==> config.mk <==
export PLATFORM = asap7
export DESIGN_NAME = display_scan_mux_flat
export DESIGN_NICKNAME = d
export VERILOG_FILES = /design/src/rtl/display_scan_mux_if.sv /design/src/rtl/display_scan_mux.sv /design/src/flat_wrapper.sv
export SDC_FILE = /design/constraint.sdc
export NUM_CORES = 1
export LEC_CHECK = 0
export BUFFER_PORTS_ARGS = -buffer_cell BUFx4_ASAP7_75t_R
export CORE_AREA = 1 1 9.4 9.6
export CORNER = TC
export DETAILED_ROUTE_END_ITERATION = 16
export DIE_AREA = 0 0 10.4 10.6
export MAX_ROUTING_LAYER = M5
export PLACE_DENSITY_LB_ADDON = 0.08
export SETUP_SLACK_MARGIN = 30.0
export SYNTH_ARGS = -nofsm -noshare
export SYNTH_HDL_FRONTEND = slang
export SYNTH_SLANG_ARGS = --single-unit
==> constraint.sdc <==
# times in ps, capacitances in fF
create_clock -name i_clk -period 350 [get_ports i_clk]
set_clock_uncertainty 20 [all_clocks]
set_input_delay 52.5 -clock i_clk [delete_from_list [all_inputs] [get_ports i_clk]]
set_output_delay 52.5 -clock i_clk [all_outputs]
set_load 1 [all_outputs]
==> src/rtl/display_scan_mux_if.sv <==
`default_nettype none
// ============================================================================
// Module   : display_scan_mux_if
// Purpose  : Bus bundle between the scoreboard counter/converter side and the
//            seven-segment scan multiplexer.
// Revision : 1.0 - initial release
// ============================================================================
interface display_scan_mux_if #(
  parameter int NUM_DIGITS  = 2,
  parameter int DATA_WIDTH1 = 4
);
  logic [NUM_DIGITS*DATA_WIDTH1-1:0] i_digits;
  logic                              i_load;
  logic                              i_lzb_en;
  logic [DATA_WIDTH1-1:0]            o_hex;
  logic [NUM_DIGITS-1:0]             o_anode;
  logic                              o_scan_tick;

  // Digit source / display sink side
  modport master (
    output i_digits, i_load, i_lzb_en,
    input  o_hex, o_anode, o_scan_tick
  );

  // Scan multiplexer side
  modport slave (
    input  i_digits, i_load, i_lzb_en,
    output o_hex, o_anode, o_scan_tick
  );
endinterface
`default_nettype wire

==> src/rtl/display_scan_mux.sv <==
`default_nettype none
// ============================================================================
// Module   : display_scan_mux
// Purpose  : Time-multiplexed anode scan for a common-anode seven-segment
//            display with tear-free shadowing, dead-time ghost suppression
//            and optional leading-zero blanking.
// Revision : 1.0 - initial release
// ============================================================================
module display_scan_mux #(
  parameter int NUM_DIGITS  = 2,
  parameter int DATA_WIDTH1 = 4,
  parameter int REFRESH_DIV = 100000,
  parameter int DEAD_CYCLES = 16
) (
  input  logic                  i_clk,
  input  logic                  i_rst_n,
  display_scan_mux_if.slave     bus
);

  localparam int c_cnt_w = (REFRESH_DIV > 1) ? $clog2(REFRESH_DIV) : 1;
  localparam int c_idx_w = (NUM_DIGITS > 1) ? $clog2(NUM_DIGITS) : 1;
  localparam int c_vec_w = NUM_DIGITS * DATA_WIDTH1;

  localparam logic [c_cnt_w-1:0] c_cnt_last = c_cnt_w'(REFRESH_DIV - 1);
  localparam logic [c_cnt_w-1:0] c_dead     = c_cnt_w'(DEAD_CYCLES);
  localparam logic [c_idx_w-1:0] c_idx_last = c_idx_w'(NUM_DIGITS - 1);

  // Counters hold the position (slot, cycle) the next clock edge presents.
  logic [c_cnt_w-1:0]     r_cnt;
  logic [c_idx_w-1:0]     r_idx;
  // Cleared by reset so the very first edge is not mistaken for a frame end.
  logic                   r_run;
  logic [c_vec_w-1:0]     r_staging;
  logic [c_vec_w-1:0]     r_display;
  logic                   r_pending;

  logic                   w_boundary;
  logic [c_vec_w-1:0]     w_disp_next;
  logic [DATA_WIDTH1-1:0] w_hex_next;
  logic [NUM_DIGITS-1:0]  w_anode_next;

  // The cycle ending at this edge was the last cycle of the final slot.
  assign w_boundary = r_run && (r_cnt == '0) && (r_idx == '0);

  // Display value for the coming frame: a load on the boundary cycle wins
  // over anything already staged.
  always_comb begin
    w_disp_next = r_display;
    if (w_boundary) begin
      if (bus.i_load) begin
        w_disp_next = bus.i_digits;
      end else if (r_pending) begin
        w_disp_next = r_staging;
      end
    end
  end

  // Select the scanned digit, decide blanking and build the anode pattern.
  always_comb begin
    logic w_upper_zero;
    logic w_blank;
    w_upper_zero = 1'b1;
    w_blank      = 1'b0;
    w_hex_next   = '0;
    w_anode_next = '1;
    // Walk from the most significant digit down so w_upper_zero means
    // "this digit and every digit above it are zero".
    for (int k = NUM_DIGITS - 1; k >= 0; k--) begin
      w_upper_zero = w_upper_zero &&
                     (w_disp_next[k*DATA_WIDTH1 +: DATA_WIDTH1] == '0);
      if (r_idx == c_idx_w'(k)) begin
        w_hex_next = w_disp_next[k*DATA_WIDTH1 +: DATA_WIDTH1];
        w_blank    = (k != 0) && bus.i_lzb_en && w_upper_zero;
        if ((r_cnt >= c_dead) && !w_blank) begin
          w_anode_next[k] = 1'b0;
        end
      end
    end
  end

  // Staging capture and frame-aligned transfer into the display shadow.
  always_ff @(posedge i_clk or negedge i_rst_n) begin
    if (!i_rst_n) begin
      r_staging <= '0;
      r_display <= '0;
      r_pending <= 1'b0;
    end else begin
      if (bus.i_load) begin
        r_staging <= bus.i_digits;
      end
      r_display <= w_disp_next;
      if (w_boundary) begin
        r_pending <= 1'b0;
      end else if (bus.i_load) begin
        r_pending <= 1'b1;
      end
    end
  end

  // Slot cycle counter and digit index advance.
  always_ff @(posedge i_clk or negedge i_rst_n) begin
    if (!i_rst_n) begin
      r_cnt <= '0;
      r_idx <= '0;
      r_run <= 1'b0;
    end else begin
      r_run <= 1'b1;
      if (r_cnt == c_cnt_last) begin
        r_cnt <= '0;
        r_idx <= (r_idx == c_idx_last) ? '0 : r_idx + 1'b1;
      end else begin
        r_cnt <= r_cnt + 1'b1;
      end
    end
  end

  // Registered outputs toward the converter and the anode drivers.
  always_ff @(posedge i_clk or negedge i_rst_n) begin
    if (!i_rst_n) begin
      bus.o_hex       <= '0;
      bus.o_anode     <= '1;
      bus.o_scan_tick <= 1'b0;
    end else begin
      bus.o_hex       <= w_hex_next;
      bus.o_anode     <= w_anode_next;
      bus.o_scan_tick <= (r_cnt == '0) && (r_idx == '0);
    end
  end

endmodule
`default_nettype wire

==> src/flat_wrapper.sv <==
// flat-port wrapper written by rule: the top's interface ports become plain ports
module display_scan_mux_flat 
#(
  parameter int NUM_DIGITS  = 2,
  parameter int DATA_WIDTH1 = 4,
  parameter int REFRESH_DIV = 100000,
  parameter int DEAD_CYCLES = 16
)
  (i_clk, i_rst_n, bus_i_digits, bus_i_load, bus_i_lzb_en, bus_o_hex, bus_o_anode, bus_o_scan_tick);
  display_scan_mux_if #(.NUM_DIGITS(NUM_DIGITS), .DATA_WIDTH1(DATA_WIDTH1)) bus_i ();
  input  logic i_clk;
  input  logic i_rst_n;
  input wire logic [$bits(bus_i.i_digits)-1:0] bus_i_digits;
  input wire logic [$bits(bus_i.i_load)-1:0] bus_i_load;
  input wire logic [$bits(bus_i.i_lzb_en)-1:0] bus_i_lzb_en;
  output wire logic [$bits(bus_i.o_hex)-1:0] bus_o_hex;
  output wire logic [$bits(bus_i.o_anode)-1:0] bus_o_anode;
  output wire logic [$bits(bus_i.o_scan_tick)-1:0] bus_o_scan_tick;
  assign bus_i.i_digits = bus_i_digits;
  assign bus_i.i_load = bus_i_load;
  assign bus_i.i_lzb_en = bus_i_lzb_en;
  assign bus_o_hex = bus_i.o_hex;
  assign bus_o_anode = bus_i.o_anode;
  assign bus_o_scan_tick = bus_i.o_scan_tick;
  display_scan_mux #(.NUM_DIGITS(NUM_DIGITS), .DATA_WIDTH1(DATA_WIDTH1), .REFRESH_DIV(REFRESH_DIV), .DEAD_CYCLES(DEAD_CYCLES)) u_core (.i_clk(i_clk), .i_rst_n(i_rst_n), .bus(bus_i));
endmodule
# Yosys cells after proc, flatten, opt, wreduce, memory -nomap -nowiden
# Index checks and enable logic that the tools add are counted.
[totals]
regBits = 43
latch_bits = 0
ram_bits = 0
mem_bits_ro = 0
input_bits = 12
output_inout_bits = 7
wordCells = 35
n_memories = 0
[classes]
addsub = 2
mul = 0
div = 0
order_cmp = 1
n_eq_ne = 1
shifts = 0
n_mux = 12
bitwise_logic = 1
n_reduce_logical = 9
[ops]
columns = ["cell", "count"]
rows = [
  ["two-way mux 8 bit", 3],
  ["adder 17 x 1 -> 17 bit, second input constant", 1],
  ["equality test 17 bit, second input constant", 1],
  [">= comparator 17 x 5 -> 1 bit, second input constant", 1],
  ["zero test 17 bit", 1],
  ["two-way mux 17 bit", 1],
  ["two-way mux 1 bit", 7],
  ["logical AND 1 bit", 5],
  ["zero test 4 bit", 1],
  ["two-way mux 4 bit", 1],
  ["nonzero test 2 bit", 1],
  ["adder 1 bit, second input constant", 1],
  ["zero test 1 bit", 1],
  ["inverter 1 bit", 1],
]

# Logic depth before layout (Yosys ltp)
# Gate-level depths: netlist of run 1.
[depth]
word_depth = 10
depth_mapped = 8
mapped_depth_nobuf = 7

# Worst setup path after synthesis of run 1
# No wires, ideal clock.
[synth_timing]
path_type = "register to register"
from = "register u_core.r_cnt[0]"
to = "register u_core.r_cnt[16]"
setup_time_ps = 8.5
t_arrival_ps = 338.8
required_time_ps = 321.5
slack_ps = -17.3
path_stages_with_launch = 8
path_buffers = 1
period_less_slack_ps = 367.3
cell_sequence = "DFFASRHQNx1 OR5x1 BUFx3 OR4x1 OR5x1 OR3x1 AND3x1 AO21x2"
[synth_between]
elab_chain_len = 2
elab_cells_between_ends = 3
cone_classes = "1 x add/sub; 1 x eq/ne; 1 x mux"
[synth_rtl]
columns = ["element", "line", "rtl"]
rows = [
  ["start: declaration", "display_scan_mux.sv:29", "logic [c_cnt_w-1:0] r_cnt;"],
  ["start signal: assignment", "display_scan_mux.sv:112", "r_cnt <= r_cnt + 1'b1;"],
  ["adder 17 x 1 -> 17 bit / equality test 17 bit (equally long branches)", "display_scan_mux.sv:112, display_scan_mux.sv:108", ""],
  ["two-way mux 17 bit (*)", "display_scan_mux.sv:108", "if (r_cnt == c_cnt_last) begin"],
]
# Every way passes the cells marked *; elsewhere a longest branch is shown, timed or not.
# A chain may end at the register's enable or synchronous reset.

# Worst setup path after layout of run 1
# Same ends and word-level chain as after synthesis.

==> results of run 1 <==
-- per-layer routing --
metal | vias up | GRT usage, %
M7 | - | -
M6 | 0 | -
M5 | 0 | 1.771
M4 | 15 | 1.814
M3 | 70 | 12.68
M2 | 1081 | 13.03
M1 | 759 | -
-- timing repair --
action | 4_1_cts | 5_1_grt
setup buffers | 6 | 2
gates resized for setup | 2 | 5
endpoints found under the setup margin | 4 | 7
hold buffers | 2 | 2
endpoints found under the hold margin | 42 | 2
pin swaps | 3 | 6
-- power by group --
group          internal, mW  switching (mW)
Sequential            0.108         0.00237
Combinational        0.0131          0.0155
Clock                0.0361          0.0438
Total                 0.157          0.0617
-- per-stage QoR --
stage | cells | power [mW] | worst slack (ps) | TNS (ps) | instance area (µm²)
2_1_floorplan | 233 | 0.1324 | -5.120 | -5.120 | 32.57
3_3_place_gp | 314 | 0.1409 | 15.95 | 0 | 36.41
3_5_place_dp | 314 | 0.1411 | 9.985 | 0 | 36.41
4_1_cts | 329 | 0.2204 | 29.93 | 0 | 37.94
5_1_grt | 333 | 0.2262 | 23.06 | 0 | 38.39
6_report | 333 | 0.2186 | 35.50 | 0 | 38.39
-- Yosys cell counts, drive strengths merged --
master and instances:
AND3 10, OR3 8, XOR2 8, OA22 1, DFFASRHQN 43, TIEHI 1
OR5 3, OAI22 3, OR2 9, AND4 4, XNOR2 1, AO31 2
AO221 2, AND2 10, NAND3 1, AO21 6, OA31 2, OAI21 9
NAND2 13, OA21 11, AND5 2, AO32 2, INV 21, NOR2 3
OR4 4, BUF 10, AOI21 1
-- flip-flops by register name (all words and copies together), names as in the netlist --
name	count
u_core.r_run	1
u_core.r_pending	1
u_core.r_display	8
u_core.bus.o_scan_tick	1
u_core.r_cnt	17
u_core.r_idx	1
u_core.bus.o_anode	2
u_core.r_staging	8
u_core.bus.o_hex	4
-- worst max-delay path, cell delays in order (launching register included) --
cell and delay (ps):
DFFASRHQNx1 70, OR5x1 55, OR4x1 42, OR5x1 44, OR3x1 37, INVx1 11, AO21x2 20
-- cells by family (layout without fill, tap and decap cells) --
logic type             Yosys count  in the layout  synth area share [%]
AND/OR/NAND/NOR                 67             67                 20.33
flip-flops                      43             43                 53.47
AO/OA/AOI/OAI                   39             39                 15.88
buffers and inverters           31             69                 5.452
XOR/XNOR                         9              9                 4.735
other                            1             44                0.1435
-- final timing paths --
check | cells past startpoint | endpoint | slack (ps) | startpoint
setup reg to reg | 6 | u_core.r_cnt[16]$_DFF_PN0_ | 36 | u_core.r_cnt[0]$_DFF_PN0_
hold / removal | 2 | u_core.r_staging[1]$_DFFE_PN0P_ | 2 | bus_i_load
min in group asynchronous | 2 | u_core.r_staging[3]$_DFFE_PN0P_ | 6 | i_rst_n
hold reg to reg | 1 | u_core.r_display[3]$_DFF_PN0_ | 32 | u_core.r_display[3]$_DFF_PN0_
setup / recovery | 6 | u_core.r_cnt[16]$_DFF_PN0_ | 36 | u_core.r_cnt[0]$_DFF_PN0_
max in group asynchronous | 2 | u_core.bus.o_anode[0]$_DFF_PN1_ | 245 | i_rst_n
-- final cells by class --
type / instances / share of cell area, %
clock buffers: 7 / 1.937
inverters: 21 / 2.431
multi-input cells: 115 / 33.50
flip-flops and latches: 43 / 42.46
well taps: 62 / 4.709
tie cells: 44 / 5.013
repair buffers: 41 / 9.951
==> qor.txt, run 1 <==
===============================================================================================
Status ........................................................................... complete, no violations
Area taken by multi-input logic gates ............................................    12.86 µm²
Area Overhead vs Synth ...........................................................       25.92%
Root buf cell ....................................................................        BUFx2
Number of iterations in the first detailed-routing pass ..........................            3
Total global routing overflow ....................................................            0
CP arrival .......................................................................       332 ps
Vias per std cell ................................................................        5.781
DPL Wire Length ..................................................................       369 µm
Total length of routed M3 wires ..................................................       258 µm
Post-synthesis register bit count ................................................           43
Skew-Pair Late Insertion Delay ...................................................        53 ps
Area contributors post-synth ..................................................... DFFASRHQNx1, XOR2x2, NAND2x1
H-tree depth reported by CTS .....................................................            2
Fraction of final layout cells sized beyond drive strength 1 .....................       36.16%
Uppermost metal layer occupied by signal nets ....................................           M5
Max-slew violation count .........................................................            0
Routed length per placed instance ................................................     1.538 µm
M4 Wirelength ....................................................................        35 µm
Initial core utilization .........................................................       43.52%
Post-Syn Area ....................................................................    30.49 µm²
Maximum frequency from static timing analysis ....................................     3180 MHz
Minimum period implied by the final worst setup slack ............................     314.5 ps
Fraction of synthesized cell area taken by the top area cell type ................       53.47%
CTS Buf Count ....................................................................            5
Number of top-level design ports .................................................           19
Diode insertion count for antenna repair .........................................            0
First-pass GRT wire length .......................................................       845 µm
Category of the worst setup path launch point ....................................    flip-flop
Pin count of the biggest net entering global routing .............................           44
Detailed Route Iter0 Violations ..................................................           48
P_leak ...........................................................................     29.29 nW
Average cell area after synthesis ................................................   0.1605 µm²
Worst IR drop on VDD .............................................................     1.482 mV
Most frequent cells in the layout ................................................ TIEHIx1, DFFASRHQNx1, INVx1, BUFx4, BUFx3
Count of fill cells added during filler insertion ................................          389
Final hold slack .................................................................     2.480 ps
Kind of end point of the critical path ...........................................    flip-flop
Count of different cell masters after synthesis ..................................           29
HP Class .........................................................................    in -> reg
Largest buffer count on any clock path ...........................................            2
Crit Path Max Fanout .............................................................            3
Clock input transition at the sequential cells of the worst setup and hold paths .        38 ps
Post-layout net count ............................................................          283
Clock sink total .................................................................           43
Sequential cell area fraction in the yosys report ................................       53.47%
Data required time at the worst endpoint .........................................       368 ps
Area of the core region ..........................................................    70.06 µm²
Commonest non-fill, non-tap cell in the layout ...................................      TIEHIx1
Final Hold Violating Endpoints ...................................................            0
M2 routed wirelength after detailed routing ......................................       203 µm
Max capacitance violation total ..................................................            0
X dimension of the die ...........................................................     10.40 µm
Final setup viols ................................................................            0
Site Rows ........................................................................           31
RePlAce Congestion ...............................................................       0.5840
Syn Inst Count ...................................................................          190
GRT Util Overall .................................................................       7.842%
DIE HEIGHT .......................................................................     10.60 µm
Worst Setup Path Type ............................................................   reg -> reg
Antenna-violating nets left ......................................................            0
Cell accounting for the most synthesized area ....................................  DFFASRHQNx1
Worst rel slew slack .............................................................       66.84%
Slew @ Worst Pin .................................................................     106.1 ps
Crit share post-route ............................................................       89.86%
Total Die Area ...................................................................    110.2 µm²
Final Core Density ...............................................................       54.80%
Flip-flop and latch area .........................................................    16.30 µm²
Total via count after detailed routing ...........................................         1925
Routed wire length ...............................................................       512 µm
Count of warnings emitted by yosys ...............................................            1
Vias in the first global route ...................................................         1835
Pwr per Cell Area ................................................................  5693 nW/µm²
Clock tree from TritonCTS ........................................................        built
Number of DRC violations after detailed routing ..................................            0
Setup repair after global routing missed its margin ..............................         true
Buffers on Ports .................................................................           18
===============================================================================================
Power figures use the tool's default switching activity.
==> run 2: changes to the inputs <==
--- a/config.mk
+++ b/config.mk
@@ -11,7 +11,7 @@
 export DETAILED_ROUTE_END_ITERATION = 16
 export DIE_AREA = 0 0 10.4 10.6
 export MAX_ROUTING_LAYER = M5
-export PLACE_DENSITY_LB_ADDON = 0.08
+export PLACE_DENSITY_LB_ADDON = 0.2
 export SETUP_SLACK_MARGIN = 30.0
 export SYNTH_ARGS = -nofsm -noshare
 export SYNTH_HDL_FRONTEND = slang
==> run 2 against run 1 <==
Against the previous run:
- sequential cell count stayed put
- combinational power rose by 3%
- routed wire length is 2.5% lower
- worst hold slack better by 2.1 ps
- power decreased by 1.1%
- non-clock buffer count increased by 5
- critical endpoint is now u_core.bus.o_hex[1]$_DFF_PN0_
- largest cell class unchanged
- largest power group unchanged
==> qor.txt, run 2 (synthesis gave the netlist of run 1 again) <==
===============================================================================================
Crit Path Max Fanout .............................................................            9   +6
Final cell area excluding filler cells ...........................................    38.87 µm²   +1.3%
Status ........................................................................... complete, no violations
GRT Util Overall .................................................................       7.562%   -0.28 points
Register with the highest flop count ............................................. u_core.r_cnt
Biggest regs ..................................................................... u_core.r_cnt: 17 flops, u_core.r_display: 8 flops, u_core.r_staging: 8 flops
Max reg flops ....................................................................           17   unchanged
Placement-stage cell area ........................................................    36.32 µm²   -0.24%
Skew-Pair Late Insertion Delay ...................................................        54 ps   about the same
RePlAce Congestion ...............................................................       0.5815   -0.43%
HP Class .........................................................................    in -> reg
Post-layout net count ............................................................          288   +1.8%
Crit share post-route ............................................................       90.96%   +1.1 points
Most frequent cells in the layout ................................................ TIEHIx1, DFFASRHQNx1, INVx1, BUFx3, BUFx4
Number of DRC violations after detailed routing ..................................            0   unchanged
Area of the core region ..........................................................    70.06 µm²   unchanged
Slew @ Worst Pin .................................................................     112.3 ps   +6.192 ps
Vias per std cell ................................................................        5.802   +0.37%
Root buf cell ....................................................................        BUFx2
Total design power ...............................................................     216.1 µW   -1.1%
Detailed Route Iter0 Violations ..................................................           45   -6.3%
Setup TNS Final ..................................................................         0 ps   unchanged
Routed wire length ...............................................................       499 µm   -2.5%
Worst Setup Path Type ............................................................   reg -> reg
Final hold slack .................................................................     4.570 ps   +2.090 ps
Maximum frequency from static timing analysis ....................................     3141 MHz   -1.2%
Initial core utilization .........................................................       43.52%   unchanged
Total global routing overflow ....................................................            0   unchanged
Cell total after placement .......................................................          313   -0.32%
Clock sink total .................................................................           43   unchanged
Final setup viols ................................................................            0   unchanged
Critical-path top delay cell .....................................................  DFFASRHQNx1
CTS Buf Count ....................................................................            5   unchanged
H-tree depth reported by CTS .....................................................            2   unchanged
Total length of routed M3 wires ..................................................       257 µm   -0.39%
Antenna-violating nets left ......................................................            0   unchanged
Post-Place Setup Slack ...........................................................     15.24 ps   +5.252 ps
M4 Wirelength ....................................................................        22 µm   -37%
Final Hold Violating Endpoints ...................................................            0   unchanged
Worst rel slew slack .............................................................       64.91%   -1.9 points
Pwr per Cell Area ................................................................  5559 nW/µm²   -2.4%
CP peak stage delay ..............................................................        75 ps   +5 ps
Site Rows ........................................................................           31   unchanged
Count of fill cells added during filler insertion ................................          381   -2.1%
Largest buffer count on any clock path ...........................................            2   unchanged
Minimum period implied by the final worst setup slack ............................     318.4 ps   +3.869 ps
Routed length per placed instance ................................................     1.472 µm   -4.3%
Worst IR drop on VDD .............................................................     1.491 mV   +0.65%
Final Core Density ...............................................................       55.48%   +0.69 points
First-pass GRT wire length .......................................................       815 µm   -3.6%
Final cell count without fillers .................................................          339   +1.8%
Buffers on Ports .................................................................           18   unchanged
Area Overhead vs Synth ...........................................................       27.50%
Total Die Area ...................................................................    110.2 µm²   unchanged
X dimension of the die ...........................................................     10.40 µm   unchanged
Kind of end point of the critical path ...........................................    flip-flop
Vias in the first global route ...................................................         1755   -4.4%
Clock input transition at the sequential cells of the worst setup and hold paths .        38 ps   about the same
Commonest non-fill, non-tap cell in the layout ...................................      TIEHIx1
Category of the worst setup path launch point ....................................    flip-flop
DPL Wire Length ..................................................................     357.4 µm   -3.1%
Setup repair after global routing missed its margin ..............................         true
Number of top-level design ports .................................................           19   unchanged
Pin count of the biggest net entering global routing .............................           44   unchanged
P_leak ...........................................................................     29.73 nW   +1.5%
Max capacitance violation total ..................................................            0   unchanged
Clock tree from TritonCTS ........................................................        built
CP arrival .......................................................................       338 ps   +5 ps
Data required time at the worst endpoint .........................................       369 ps   about the same
Least setup slack across all paths after layout ..................................     31.64 ps   -3.869 ps
Max-slew violation count .........................................................            0   unchanged
Total via count after detailed routing ...........................................         1967   +2.2%
DIE HEIGHT .......................................................................     10.60 µm   unchanged
Diode insertion count for antenna repair .........................................            0   unchanged
Series of cell instances along the critical path ................................. AND4x1, AND2x2, AND5x2, AO221x1, OR2x2, OA21x2
Reg2reg setup slack ..............................................................        32 ps   -4 ps
Fraction of final layout cells sized beyond drive strength 1 .....................       37.18%   +1.0 points
M2 routed wirelength after detailed routing ......................................       204 µm   +0.49%
Number of iterations in the first detailed-routing pass ..........................            3   unchanged
===============================================================================================
## run 2: cell count changes in the layout (fill, tap and decap cells not counted), sizes merged
cell	change
BUF	+6
## run 2: layout make-up
type	count	area (µm²)	area share [%]
tie	44	1.925	4.951
clock buffer	8	0.7144	1.838
tap	62	1.808	4.651
inverter	21	0.9185	2.363
timing repair buffer	46	4.243	10.92
multi-input combinational	115	12.96	33.35
sequential	43	16.30	41.94
## run 2: repair_timing
item / in CTS / in global routing
endpoints found under the setup margin: 5 / 7
pin swaps: 3 / 4
hold endpoints to repair: 42 / 3
gates resized for setup: 3 / 1
setup buffers: 9 / 2
hold buffers: 2 / 5
## run 2: routing by layer
layer  GRT usage [%]  part of all wire [%]
M7                 -                     0
M6                 -                     0
M5             2.079                   2.8
M4             1.669                   4.4
M3             12.12                    52
M2             12.44                    41
## run 2: final timing paths
check | depth (start not counted) | startpoint | to
hold reg to reg | 1 | u_core.r_display[3]$_DFF_PN0_ | u_core.r_display[3]$_DFF_PN0_
setup / recovery | 6 | u_core.r_cnt[11]$_DFF_PN0_ | u_core.bus.o_hex[1]$_DFF_PN0_
setup reg to reg | 6 | u_core.r_cnt[11]$_DFF_PN0_ | u_core.bus.o_hex[1]$_DFF_PN0_
min in group asynchronous | 2 | i_rst_n | u_core.r_staging[6]$_DFFE_PN0P_
hold / removal | 2 | bus_i_digits[0] | u_core.r_staging[0]$_DFFE_PN0P_
max in group asynchronous | 2 | i_rst_n | u_core.bus.o_anode[1]$_DFF_PN1_
## run 2: power by group
group | internal, mW | switching (mW)
combinational | 0.0140 | 0.0156
clock | 0.0321 | 0.0443
sequential | 0.108 | 0.00243
total | 0.154 | 0.0623
## run 2: critical path, delay by kind of cell, from the launching register on
family	cells	cell delay [ps]
AND/OR/NAND/NOR	4	149
AO/OA/AOI/OAI	2	59
flip-flops	1	75
